$ cat src/rtl/range_record_builder.sv
// range_record_builder
// Producer side of the object-range buffer. Merges contiguous, byte-ascending
// committed stores into runs [first,last]. When a run closes with a span above
// MIN_SPAN, it emits one {first,last} record as a single-cycle strobe.
// Optional feature macro: RANGE_BUILDER_DESCEND_EN. When it is defined, a store
// that ends just below the run's first byte also extends the run downward.
//
// Handshake: en_write_o is a 1-cycle valid with no ready. The sink must accept
// the record on that cycle. addr_first_o and addr_last_o hold their value
// until the next strobe.
module range_record_builder #(
  parameter int unsigned MIN_SPAN = 20,
  parameter int unsigned TIMEOUT  = 16,
  parameter int unsigned CNT_W    = 16
) (
  input  logic             clk_i,
  input  logic             rst_ni,
  input  logic             rst_us,
  input  logic             store_valid_i,
  input  logic [31:0]      store_addr_i,
  input  logic [1:0]       store_size_i,
  input  logic             flush_i,
  output logic             en_write_o,
  output logic [31:0]      addr_first_o,
  output logic [31:0]      addr_last_o,
  output logic             busy_o,
  output logic [CNT_W-1:0] emit_cnt_o
);

  localparam int TMR_W = (TIMEOUT > 2) ? $clog2(TIMEOUT) : 1;

  typedef enum logic {IDLE = 1'b0, RUN = 1'b1} state_t;

  state_t      state_q, state_d;
  logic [31:0] first_q, first_d;
  logic [31:0] last_q, last_d;
  logic [TMR_W-1:0] timer_q, timer_d;

  logic [32:0] size_bytes;
  logic [32:0] store_end;
  logic [31:0] end_addr;
  logic        legal_store;
  logic        illegal_store;
  logic        contig;
  logic        descend;
  logic        close;
  logic [31:0] close_first;
  logic [31:0] close_last;
  logic        emit;

  // Store footprint, computed in 33 bits so a wrap past 0xFFFFFFFF is visible.
  always_comb begin
    size_bytes    = 33'd1 << store_size_i;
    store_end     = {1'b0, store_addr_i} + size_bytes - 33'd1;
    end_addr      = store_end[31:0];
    legal_store   = store_valid_i && !store_end[32];
    illegal_store = store_valid_i && store_end[32];
    contig        = legal_store && ({1'b0, store_addr_i} == ({1'b0, last_q} + 33'd1));
`ifdef RANGE_BUILDER_DESCEND_EN
    descend       = legal_store && ((store_end + 33'd1) == {1'b0, first_q});
`else
    descend       = 1'b0;
`endif
  end

  // State and run registers. rst_us takes priority over all other activity.
  always_ff @(posedge clk_i or negedge rst_ni) begin
    if (!rst_ni) begin
      state_q <= IDLE;
      first_q <= '0;
      last_q  <= '0;
      timer_q <= '0;
    end else if (rst_us) begin
      state_q <= IDLE;
      first_q <= '0;
      last_q  <= '0;
      timer_q <= '0;
    end else begin
      state_q <= state_d;
      first_q <= first_d;
      last_q  <= last_d;
      timer_q <= timer_d;
    end
  end

  // Next-state logic: run growth, run close and restart, and the idle timeout.
  always_comb begin
    state_d     = state_q;
    first_d     = first_q;
    last_d      = last_q;
    timer_d     = timer_q;
    close       = 1'b0;
    close_first = first_q;
    close_last  = last_q;
    unique case (state_q)
      IDLE: begin
        if (legal_store) begin
          first_d = store_addr_i;
          last_d  = end_addr;
          timer_d = '0;
          state_d = RUN;
        end
      end
      RUN: begin
        if (flush_i) begin
          // A store that lines up is folded in first. Any other store is dropped.
          if (contig)       close_last  = end_addr;
          else if (descend) close_first = store_addr_i;
          close   = 1'b1;
          timer_d = '0;
          state_d = IDLE;
        end else if (illegal_store) begin
          close   = 1'b1;
          timer_d = '0;
          state_d = IDLE;
        end else if (contig) begin
          last_d  = end_addr;
          timer_d = '0;
        end else if (descend) begin
          first_d = store_addr_i;
          timer_d = '0;
        end else if (legal_store) begin
          close   = 1'b1;
          first_d = store_addr_i;
          last_d  = end_addr;
          timer_d = '0;
        end else if (timer_q == TMR_W'(TIMEOUT - 1)) begin
          close   = 1'b1;
          timer_d = '0;
          state_d = IDLE;
        end else begin
          timer_d = timer_q + TMR_W'(1);
        end
      end
      default: state_d = IDLE;
    endcase
    emit = close && ((close_last - close_first) > 32'(MIN_SPAN));
  end

  // Outputs decoded from state.
  always_comb begin
    busy_o = (state_q == RUN);
  end

  // Record register: the strobe and the held addresses follow the closing edge.
  always_ff @(posedge clk_i or negedge rst_ni) begin
    if (!rst_ni) begin
      en_write_o   <= 1'b0;
      addr_first_o <= '0;
      addr_last_o  <= '0;
      emit_cnt_o   <= '0;
    end else if (rst_us) begin
      en_write_o   <= 1'b0;
      addr_first_o <= '0;
      addr_last_o  <= '0;
      emit_cnt_o   <= '0;
    end else begin
      en_write_o <= emit;
      if (emit) begin
        addr_first_o <= close_first;
        addr_last_o  <= close_last;
        if (emit_cnt_o != {CNT_W{1'b1}}) emit_cnt_o <= emit_cnt_o + CNT_W'(1);
      end
    end
  end

endmodule

$ cat config.mk
export PLATFORM = ihp-sg13g2
export DESIGN_NAME = range_record_builder
export DESIGN_NICKNAME = d
export VERILOG_FILES = /design/src/rtl/range_record_builder.sv
export SDC_FILE = /design/constraint.sdc
export NUM_CORES = 1
export LEC_CHECK = 0
export ABC_AREA = 1
export BUFFER_PORTS_ARGS = -buffer_cell sg13g2_buf_4
export CORE_ASPECT_RATIO = 0.6
export CORE_MARGIN = 24
export CORE_UTILIZATION = 55
export CTS_BUF_LIST = sg13g2_buf_8
export CTS_CLUSTER_SIZE = 5
export DETAILED_ROUTE_END_ITERATION = 10
export MAX_ROUTING_LAYER = Metal4
export PLACE_DENSITY = 0.88
export RECOVER_POWER = 25
export SLEW_MARGIN = 40
export SYNTH_ARGS = -nofsm -noshare
export SYNTH_HDL_FRONTEND = slang
export SYNTH_SLANG_ARGS = --single-unit
$ cat constraint.sdc
create_clock -name clk_i -period 7.5 [get_ports clk_i]
set_input_delay 2.25 -clock clk_i [delete_from_list [all_inputs] [get_ports clk_i]]
set_output_delay 2.25 -clock clk_i [all_outputs]
set_load 0.02 [all_outputs]
Word-level counts from Yosys, hierarchy flattened
Index checks and enable logic that the tools add are counted.
Storage, ports and cells
  word-level logic and storage cells: 79
  input bits: 39
  register bits: 150
Operators by class
  equal/unequal tests: 7
  magnitude comparators: 1
  bitwise operators: 1
  reductions and logical operators: 10
  muxes and demuxes: 45
  shifts and indexed selects: 1
  $add $sub $neg: 6
Operators by type and width (count)
  two-way mux 32 bit: 17
  case mux 32 bit (2 select lines): 2
  two-way mux 16 bit: 3
  adder 32 x 1 -> 33 bit, second input constant: 1
  adder 32 x 33 -> 33 bit: 1
  == test 32 x 33 -> 1 bit: 1
  << shifter 1 x 2 -> 33 bit, first input constant: 1
  subtractor 33 x 1 -> 33 bit, second input constant: 1
  > comparator 32 x 5 -> 1 bit, second input constant: 1
  subtractor 32 bit: 1
  two-way mux 4 bit: 7
  adder 16 x 1 -> 16 bit, second input constant: 1
  != test 16 bit, second input constant: 1
  two-way mux 1 bit: 14
  != test 3 bit, second input constant: 4
  case mux 4 bit (2 select lines): 1
  adder 4 x 1 -> 4 bit, second input constant: 1
  == test 4 bit, second input constant: 1
  logical AND 1 bit: 4
  AND reduction 2 bit: 2
  nonzero test 2 bit: 2
  AND reduction 3 bit: 1
  case mux 1 bit (2 select lines): 1
  logical NOT 1 bit: 1
  NOT 1 bit: 1

Longest topological paths before layout
Gate-level depths: netlist of the first run.
  word-level depth: 14
  mapped depth: 67

Worst setup path after synthesis of the first run
Ideal clock, no wire load.
  path type: input to register
  from: input port store_size_i[1]
  to: register addr_last_o[30]
  slack: 0.770 ns
  setup time: 0.126 ns
  stages on the path: 65
  buffers on the path: 6
  arrival time: 6.604 ns
  path through: buf_1 inv_1 o21ai_1 nand3_1 a21oi_1 nand2_1 nand3_1 nand2_1 nand3_1 nand2_1 nand3_1 nand2_1 nand3_1 nand2_1 nand2_1 nand2_1 nand2_1 nand2_1 [... 29 more ...] nand2_2 nand2_1 nand2_2 nand3_1 nand2_2 nand2_2 nand2_2 nand2_2 nand2b_1 nand2_2 nor2b_2 nand2_2 nand2_2 nor2_2 buf_16 buf_8 nand2_2 o21ai_1
On the way
  cells in the longest elaborated chain, start to end: 13
RTL lines
  start, declared: line 21  | input logic [1:0] store_size_i,
  << shifter 1 x 2 -> 33 bit (*): line 53  | size_bytes = 33'd1 << store_size_i;
  adder 32 x 33 -> 33 bit (*): line 54  | store_end = {1'b0, store_addr_i} + size_bytes - 33'd1;
  subtractor 33 x 1 -> 33 bit (*): line 54
  logical NOT 1 bit: line 56  | legal_store = store_valid_i && !store_end[32];
  logical AND 1 bit: line 56
  logical AND 1 bit: line 58  | contig = legal_store && ({1'b0, store_addr_i} == ({1'b0, last_q} + 33'd1));
  two-way mux 32 bit: line 107  | if (contig) close_last = end_addr;
  two-way mux 32 bit: line 105  | if (flush_i) begin
  two-way mux 32 bit: line 95  | unique case (state_q)
  subtractor 32 bit: line 137  | emit = close && ((close_last - close_first) > 32'(MIN_SPAN));
  > comparator 32 x 5 -> 1 bit: line 137
  logical AND 1 bit: line 137
  nonzero test 2 bit (no source line)
  end signal, assigned: line 161  | addr_last_o <= close_last;
  end, declared: line 25  | output logic [31:0] addr_last_o,
Mark *: on every way between the ends. The rest lies on a longest branch, timed or not. The select of a mux whose other input is x is not followed.
A chain may end at the register's enable or synchronous reset.

Final worst setup path of the first run
  from: input port store_size_i[1]
  to: register addr_last_o[22]
The elaborated chain is that of the path after synthesis.

==> results.yml, run 1 <==
clock_tree:
  cts_root_buf: "buf_8"
  cts_buffers: 49
  clock_sinks: 150
  cts_hold_buf: 0
  cts-htree-levels: 5
  clock_latency_ns: 0.30
  clk_pin_slew_ns: 0.03
  cts_buffer_depth: 3
  cts_tree: "done"
critical_path:
  path_delay_family: "simple AND/OR/NAND/NOR gates"
  worstReg2RegStart: "last_q[0]"
  cp_max_fo: 8
  crit_buf_inv: 7
  r2r_setup_slack_ns: 0.93
  max_stage_delay_ns: 0.21
  cp.arrival_ns: 7.42
  cp-end-kind: "flip-flop"
  cp_common_cell: "nand2_2"
  worstRegToRegCells: 55
  start_kind: "primary input"
  crit_required_ns: 7.66
  reg2reg_to: "addr_last_o[22]"
  critical-path-slowest-cell: "o21ai_1"
  worst-path-stages: 63
  path_class: "primary input to flip-flop"
yosys:
  ys_ff_latch: 150
  synth_comb_area_leader: "simple AND/OR/NAND/NOR gates"
  yosysSeqAreaShare_pct: 37.5
  synth_area_leaders: "dfrbpq_1 37%, o21ai_1 8.3%, nand2_1 7.8%"
  yosys_warnings: 1
  synth_xor_area_share_pct: 9.33
  synth-simple-area-share_pct: 29.8
  synthCells: 1511
  yosysUniqueCellTypes: 30
  syn_avg_cell_area_um2: 13.0
  synth.mux.area_fraction_pct: 0
  synth_nets: 1550
  netlist.area_leader.share_pct: 37.5
  synth_compound_area_share_pct: 11.9
  syn-cell-area_mm2: 0.0196
  post-synth-top-area-cell: "dfrbpq_1"
status:
  failed_checks: "fanout limit"
  status: "complete, but fails checks"
layout:
  antennaDiodeCount: 0
  nets: 1793
  fin_cells: 1762
  design_area_mm2: 0.0228
  syn2layout_area_growth_pct: 16.3
  drive_gt1_share_pct: 16.3
route:
  drc: 0
  dr_wl_metal3_mm: 20.9
  wl_metal2_mm: 20.7
  wl_metal4_mm: 1.64
  totalWireLength_mm: 43.3
  routedWlPerCell_um: 24.6
  firstDrtPassIters: 4
  antenna_left: 0
  drt_iter0_markers: 558
  vias_per_cell: 5.91
  vias: 10400
flow_run:
  drv_cap: 0
placement:
  dp_cells: 1685
  hpwlAfterDp_mm: 34.5
  placed_area_mm2: 0.0216
  portBuffers: 120
  gp_congestion: 0.637
floorplan:
  die-area_mm2: 0.0567
  die_h_um: 194
  die_w_um: 292
  rows: 38
  design.core.area_mm2: 0.0350
  ioPinCount: 121
  tap_cells: 0
  start_util_pct: 56.1
global_route:
  grt_pass1_wl_mm: 67.0
  grt_overflow: 0
  grt_usage_pct: 13.7
  first_global_vias: 10700
  antenna_found_initial: 0
  grt_start_max_net_pins: 17
sta:
  fin_crit_ns: 7.25
  slew_viol_final: 0
  fanout_violations: 1
  tightestPinTransition_ns: 0.431
  slew-limit-headroom_pct: 82.8
  skew_ns: 0.00813
  finalCritPeriodShare_pct: 96.7
  fmax_mhz: 138
  setup_viol: 0
  hold_viol_final: 0
worst_hold_path:
  whs_endpoint: "addr_first_o[19]"
  worstHoldPathType: "flip-flop to flip-flop"
  hold_start: "addr_first_o[19]"
  holdPathStages: 2
pwr:
  vdd_drop_max_v: 0.00200
  power.leakage_nw: 913
  power_density_mw_per_mm2: 106
-- cell usage after synthesis (all sizes together) --
cell type / number
nand2: 282
inv: 232
o21ai: 180
dfrbpq: 150
nor2: 141
nand3: 124
xnor2: 75
buf: 70
a21oi: 69
nand2b: 51
xor2: 51
nor3: 24
nor2b: 22
nand3b: 18
nand4: 11
and2: 5
a21o: 2
a22oi: 2
nor4: 1
or2: 1
-- state kept, by name, summed over array words and instances (netlist names) --
register      count
busy_o            1
timer_q           4
emit_cnt_o       16
addr_last_o      32
addr_first_o     32
last_q           32
first_q          32
en_write_o        1
-- stage by stage --
step / hold slack (ns) / setup TNS [ns] / power, mW / utilization, % / setup WS (ns)
final: 0.292 / 0 / 2.42 / 65.3 / 0.249
after global placement: 0.285 / 0 / 1.63 / 61.9 / 0.190
after global routing: 0.309 / -13.88 / 2.51 / 65.3 / -0.243
after detailed placement: 0.293 / -0.552 / 1.65 / 61.9 / -0.0521
after floorplan: 0.266 / 0 / 1.52 / - / 0.770
after CTS: 0.297 / 0 / 2.40 / 65.3 / 0.196
-- worst max path at each step --
| stage | startpoint | end | slack, ns |
|---|---|---|---|
| floorplan | store_size_i[1] | addr_last_o[30] | 0.77 |
| detailed placement | store_size_i[0] | addr_last_o[22] | -0.05 |
| global placement | store_size_i[0] | addr_last_o[13] | 0.19 |
| CTS | store_size_i[1] | addr_last_o[22] | 0.20 |
| finish | store_size_i[1] | addr_last_o[22] | 0.25 |
| global route | store_size_i[1] | addr_last_o[22] | -0.24 |
-- cells by family after synthesis --
logic type | Yosys count
buffers and inverters | 302
AO/OA/AOI/OAI | 253
flip-flops | 150
XOR/XNOR | 126
AND/OR/NAND/NOR | 680
-- where the power goes --
group	internal [mW]	switching (mW)
logic	0.193	0.289
registers	1.15	0.0290
clock network	0.482	0.269
total	1.83	0.587
-- worst min-delay path, delay by kind of cell (launching register included) --
| kind | cells | cell delay (ns) |
|---|---|---|
| flip-flops | 1 | 0.17 |
| AO/OA/AOI/OAI | 1 | 0.05 |
| buffers and inverters | 1 | 0.04 |
-- routing by layer --
metal	vias up	part of all wire, %	GRT usage [%]
Metal5	-	0	-
Metal4	0	3.8	0.250
Metal3	314	48	17.6
Metal2	4729	48	22.0
Metal1	5362	-	-
-- cell type report --
class / instances / area, um2
fill: 1745 / 12100
multi-input combinational: 1059 / 10100
sequential: 150 / 7350
timing repair buffer: 262 / 2840
inverter: 232 / 1270
clock buffer: 49 / 1160
clock inverter: 10 / 54.4
-- what timing repair did --
item | in CTS | in global routing
gates resized for setup | 0 | 39
setup endpoints to repair | 0 | 81
setup buffers | 0 | 18
-- layout by cell type, fill, tap and decap left out --
cell and n:
buf_16 2, nor2_2 11, nand3b_1 18, xor2_1 51, nor3_2 12, a22oi_1 2, buf_8 64, nand3_1 124
nor3_1 12, nand2b_1 51, xnor2_1 75, nand4_1 11, buf_1 154, dfrbpq_1 150, or2_1 1, a21o_1 2
o21ai_1 180, nor2b_2 7, buf_4 84, nand2_1 193, a21oi_2 8, buf_2 7, nor4_1 1, nand2_2 89
and2_2 1, nor2_1 130, inv_1 240, inv_2 2, a21oi_1 61, and2_1 4, nor2b_1 15
Power figures use the tool's default switching activity.
==> inputs of run 2 (changes only) <==
--- a/config.mk
+++ b/config.mk
@@ -9,12 +9,12 @@
 export BUFFER_PORTS_ARGS = -buffer_cell sg13g2_buf_4
 export CORE_ASPECT_RATIO = 0.6
 export CORE_MARGIN = 24
-export CORE_UTILIZATION = 55
+export CORE_UTILIZATION = 50
 export CTS_BUF_LIST = sg13g2_buf_8
 export CTS_CLUSTER_SIZE = 5
 export DETAILED_ROUTE_END_ITERATION = 10
 export MAX_ROUTING_LAYER = Metal4
-export PLACE_DENSITY = 0.88
+export PLACE_DENSITY = 0.82
 export RECOVER_POWER = 25
 export SLEW_MARGIN = 40
 export SYNTH_ARGS = -nofsm -noshare
==> run 2 against run 1 <==
  * The flow still finishes with violations (fanout limit)
  * Combinational power decreased by 1%
  * Global-route usage fell by 1.1 points
  * Critical path type unchanged
  * Largest power group unchanged
  * Worst setup slack improved by 0.0087 ns
  * Clock power shrank 0.9%
  * Sequential cell count unchanged
  * Fmax is 0.12% higher
  * Clock skew decreased by 0.00051 ns
  * Power shrank 0.50%
  * Count of clock-buffer cells in the layout stayed put
  * Core utilization is 4.6 points lower
  * Register-to-register slack got worse by 0.12 ns
==> results.yml, run 2 (same netlist as run 1, synthesis figures left out) <==
global_route:
  grt_start_max_net_pins: 17
  grt_pass1_wl_mm: 66.1
  grt_usage_pct: 12.6
  antenna_found_initial: 0
  grt_overflow: 0
  first_global_vias: 10500
layout:
  mostFrequentLayoutCell: "inv_1"
  fin_util_pct: 60.6
  nets: 1829
  fin_cells: 1798
  final_cell_mix: "239 x inv_1, 209 x buf_1, 192 x nand2_1, 180 x o21ai_1, 150 x dfrbpq_1"
  syn2layout_area_growth_pct: 16.4
  drive_gt1_share_pct: 15.1
  antennaDiodeCount: 0
sta:
  hold_viol_final: 0
  finalCritPeriodShare_pct: 96.6
  tightestPinTransition_ns: 0.499
  slew-limit-headroom_pct: 80.1
  setup_ws_ns: 0.258
  hold_ws_ns: 0.293
  setup_viol: 0
  fin_crit_ns: 7.24
  fmax_mhz: 138
  slew_viol_final: 0
  skew_ns: 0.00762
  fanout_violations: 1
clock_tree:
  cts_tree: "done"
  clk_pin_slew_ns: 0.03
  cts_root_buf: "buf_8"
  cts_hold_buf: 0
  cts-htree-levels: 5
  clock_latency_ns: 0.31
  clock_sinks: 150
  cts_buffers: 49
  cts_buffer_depth: 3
critical_path:
  critical-path-slowest-cell: "nand3_1"
  cp-end-kind: "flip-flop"
  max_stage_delay_ns: 0.21
  cp_max_fo: 8
  worstReg2RegStart: "last_q[1]"
  cp-startpoint: "store_size_i[1]"
  start_kind: "primary input"
  crit_required_ns: 7.66
  path_class: "primary input to flip-flop"
  cp_common_cell: "nand2_2"
  cp.arrival_ns: 7.41
floorplan:
  start_util_pct: 52.1
  die_h_um: 201
  ioPinCount: 121
  design.core.area_mm2: 0.0376
  rows: 39
  die-area_mm2: 0.0612
  die_w_um: 304
  tap_cells: 0
route:
  antenna_left: 0
  drc: 0
  routedWlPerCell_um: 24.1
  dr_wl_metal3_mm: 21.7
  vias_per_cell: 5.73
  vias: 10300
  wl_metal2_mm: 20.3
  totalWireLength_mm: 43.3
  firstDrtPassIters: 5
  wl_metal4_mm: 1.26
  drt_iter0_markers: 575
status:
  failed_checks: "fanout limit"
  status: "complete, but fails checks"
pwr:
  vdd_drop_max_v: 0.00313
  power_mw: 2.40
  power_density_mw_per_mm2: 105
  power.leakage_nw: 1050
placement:
  hpwlAfterDp_mm: 34.7
  gp_congestion: 0.640
  dp_cells: 1700
  post-place-ws_ns: -0.471
  portBuffers: 120
worst_hold_path:
  worstHoldPathType: "flip-flop to flip-flop"
  hold_start: "addr_last_o[7]"
flow_run:
  drv_cap: 0
[run 2: cell types whose count changed in the layout (fill, tap and decap cells not counted), sizes merged]
cell / previous run / this run
buf: 311 / 347
[run 2: final timing paths]
kind	endpoint	slack (ns)	depth (start not counted)
worst min-delay path	addr_last_o[7]	0.29	2
worst min register to register	addr_last_o[7]	0.29	2
worst max-delay path	addr_first_o[31]	0.26	65
max in group asynchronous	addr_last_o[28]	3.78	7
worst max register to register	addr_first_o[31]	0.81	57
min in group asynchronous	emit_cnt_o[11]	2.22	1
[run 2: cell type report]
type	instances	area, um2
repair buffers	298	2850
fillers	2066	14800
clock buffers	49	1160
flip-flops and latches	150	7350
clock inverters	10	54.4
multi-input cells	1059	10100
inverters	232	1270
[run 2: through the flow]
stage / TNS [ns] / cell area, um2
2_1_floorplan: 0 / 19600
3_3_place_gp: -3.70 / 21600
3_5_place_dp: -22.93 / 21600
4_1_cts: 0 / 22800
5_1_grt: -4.61 / 22800
6_report: 0 / 22800
[run 2: power by group]
part / switching, mW / total [mW] / internal, mW
sequential: 0.0282 / 1.18 / 1.15
clock: 0.262 / 0.745 / 0.482
combinational: 0.286 / 0.477 / 0.192
total: 0.576 / 2.40 / 1.83
[run 2: what timing repair did]
item	in CTS	in global routing
pin swaps	3	30
setup buffers	4	36
endpoints found under the setup margin	70	81
resized for setup	3	45
cloned	0	0
[run 2: worst max-delay path, delay by kind of cell]
kind	cells	cell delay, ns
AOI/OAI and AO/OA	4	0.41
buffers and inverters	7	0.62
and+or+nand+nor	54	4.09
[run 2: layer usage]
layer / up-vias / track usage (%) / part of all wire, %
Metal1: 5444 / - / -
Metal2: 4617 / 19.6 / 47
Metal3: 243 / 16.9 / 50
Metal4: 0 / 0.00718 / 2.9
Metal5: - / - / 0
==> inputs of run 3 (changes only) <==
--- a/config.mk
+++ b/config.mk
@@ -14,7 +14,7 @@
 export CTS_CLUSTER_SIZE = 5
 export DETAILED_ROUTE_END_ITERATION = 10
 export MAX_ROUTING_LAYER = Metal4
-export PLACE_DENSITY = 0.82
+export PLACE_DENSITY = 0.76
 export RECOVER_POWER = 25
 export SLEW_MARGIN = 40
 export SYNTH_ARGS = -nofsm -noshare
==> run 3 against run 2 <==
  * The flow still finishes with violations (fanout limit)
  * Cell area down 0.38%
  * Worst setup slack improved by 0.054 ns
  * Count of clock-buffer cells in the layout stayed put
  * Critical path depth fell by 1
  * Critical path type unchanged
==> results.yml, run 3 (same netlist as run 1, synthesis figures left out) <==
clock_tree:
  clock_latency_ns: 0.31
  clk_pin_slew_ns: 0.03
  clock_sinks: 150
  cts_root_buf: "buf_8"
  cts_hold_buf: 0
  cts-htree-levels: 5
  cts_buffer_depth: 3
  cts_tree: "done"
  cts_buffers: 49
flow_run:
  drv_cap: 0
worst_hold_path:
  worstHoldPathType: "flip-flop to flip-flop"
  holdPathStages: 2
  whs_endpoint: "addr_first_o[9]"
  hold_start: "addr_first_o[9]"
layout:
  seq_area_mm2: 0.00735
  multi_input_area_mm2: 0.0102
  nets: 1807
  drive_gt1_share_pct: 15.5
  mostFrequentLayoutCell: "inv_1"
  fin_util_pct: 60.4
  syn2layout_area_growth_pct: 15.9
  antennaDiodeCount: 0
  fillers: 2081
  final_cell_mix: "240 x inv_1, 190 x nand2_1, 185 x buf_1, 180 x o21ai_1, 150 x dfrbpq_1"
floorplan:
  start_util_pct: 52.1
  ioPinCount: 121
  tap_cells: 0
  die-area_mm2: 0.0612
  die_w_um: 304
  die_h_um: 201
  rows: 39
  design.core.area_mm2: 0.0376
critical_path:
  critical-path-slowest-cell: "o21ai_1"
  cp_common_cell: "nand2_2"
  cp.arrival_ns: 7.36
  path_class: "primary input to flip-flop"
  reg2reg_to: "addr_first_o[29]"
  worstRegToRegCells: 56
  r2r_setup_slack_ns: 0.95
  crit_required_ns: 7.67
  max_stage_delay_ns: 0.17
  worstReg2RegStart: "last_q[1]"
  cp-startpoint: "store_size_i[1]"
  cp-end-kind: "flip-flop"
  cp_max_fo: 8
  start_kind: "primary input"
sta:
  fin_crit_ns: 7.19
  slew-limit-headroom_pct: 88.2
  hold_viol_final: 0
  slew_viol_final: 0
  fanout_violations: 1
  tightestPinTransition_ns: 0.297
  setup_viol: 0
  fmax_mhz: 139
  skew_ns: 0.00994
  finalCritPeriodShare_pct: 95.8
pwr:
  vdd_drop_max_v: 0.00194
  power.leakage_nw: 1060
  power_mw: 2.39
  power_density_mw_per_mm2: 105
placement:
  portBuffers: 120
  hpwlAfterDp_mm: 34.4
  gp_congestion: 0.643
route:
  drt_iter0_markers: 463
  totalWireLength_mm: 43.0
  firstDrtPassIters: 4
  wl_metal2_mm: 20.0
  routedWlPerCell_um: 24.2
  drc: 0
  wl_metal4_mm: 1.05
  vias_per_cell: 5.70
  vias: 10100
  antenna_left: 0
  dr_wl_metal3_mm: 21.9
global_route:
  grt_usage_pct: 12.5
  first_global_vias: 10600
  grt_overflow: 0
  grt_pass1_wl_mm: 65.6
  grt_start_max_net_pins: 17
  antenna_found_initial: 0
status:
  failed_checks: "fanout limit"
  status: "complete, but fails checks"
==> run 3: cell count changes in the layout (fill, tap and decap cells not counted), moves of 2 or more <==
cell,change
buf_1,-24
nand2_2,+2
nor3_2,+2
nand2_1,-2
nor3_1,-2
==> run 3: power by group <==
part           internal, mW  switching [mW]  total [mW]
clock network         0.482           0.261       0.744
registers              1.15          0.0282        1.18
logic                 0.187           0.280       0.467
==> run 3: worst max-delay path by stage <==
| stage | slack (ns) | endpoint |
|---|---|---|
| floorplan | 0.77 | addr_last_o[30] |
| global placement | 0.07 | addr_last_o[2] |
| detailed placement | -0.22 | addr_last_o[10] |
| CTS | 0.10 | addr_first_o[3] |
| global route | -0.11 | addr_last_o[8] |
| finish | 0.31 | addr_first_o[29] |
==> run 3: layer usage <==
metal   vias up  GRT usage, %  share of wire (%)
Metal5        -             -                  0
Metal4        0         0.237                2.4
Metal3      187          17.2                 51
Metal2     4538          18.7                 47
Metal1     5396             -                  -
==> run 3: critical path: cells and delay by family <==
family          cells  cell delay, ns
compound gates      4            0.50
buf+inv             6            0.55
simple gates       54            4.07
==> run 3: metrics by stage <==
step,setup slack [ns],instances,hold slack [ns],TNS (ns),area (um2)
finish,0.312,1776,0.290,0,22700
detailed placement,-0.216,1686,0.292,-12.93,21600
global placement,0.0679,1686,0.287,0,21600
CTS,0.104,1745,0.296,0,22800
global route,-0.111,1776,0.307,-5.35,22700
floorplan,0.770,1511,0.266,0,19600
==> run 3: repair_timing <==
action / 4_1_cts / 5_1_grt
hold endpoints to repair: 0 / 0
endpoints found under the setup margin: 0 / 81
setup buffers: 0 / 32
gates resized for setup: 0 / 52
==> run 3: final cells by class <==
class                   count  area share [%]
clock buffers              49            5.08
inverters                 232            5.57
clock inverters            10           0.239
flip-flops and latches    150            32.3
multi-input cells        1059            44.7
repair buffers            276            12.1
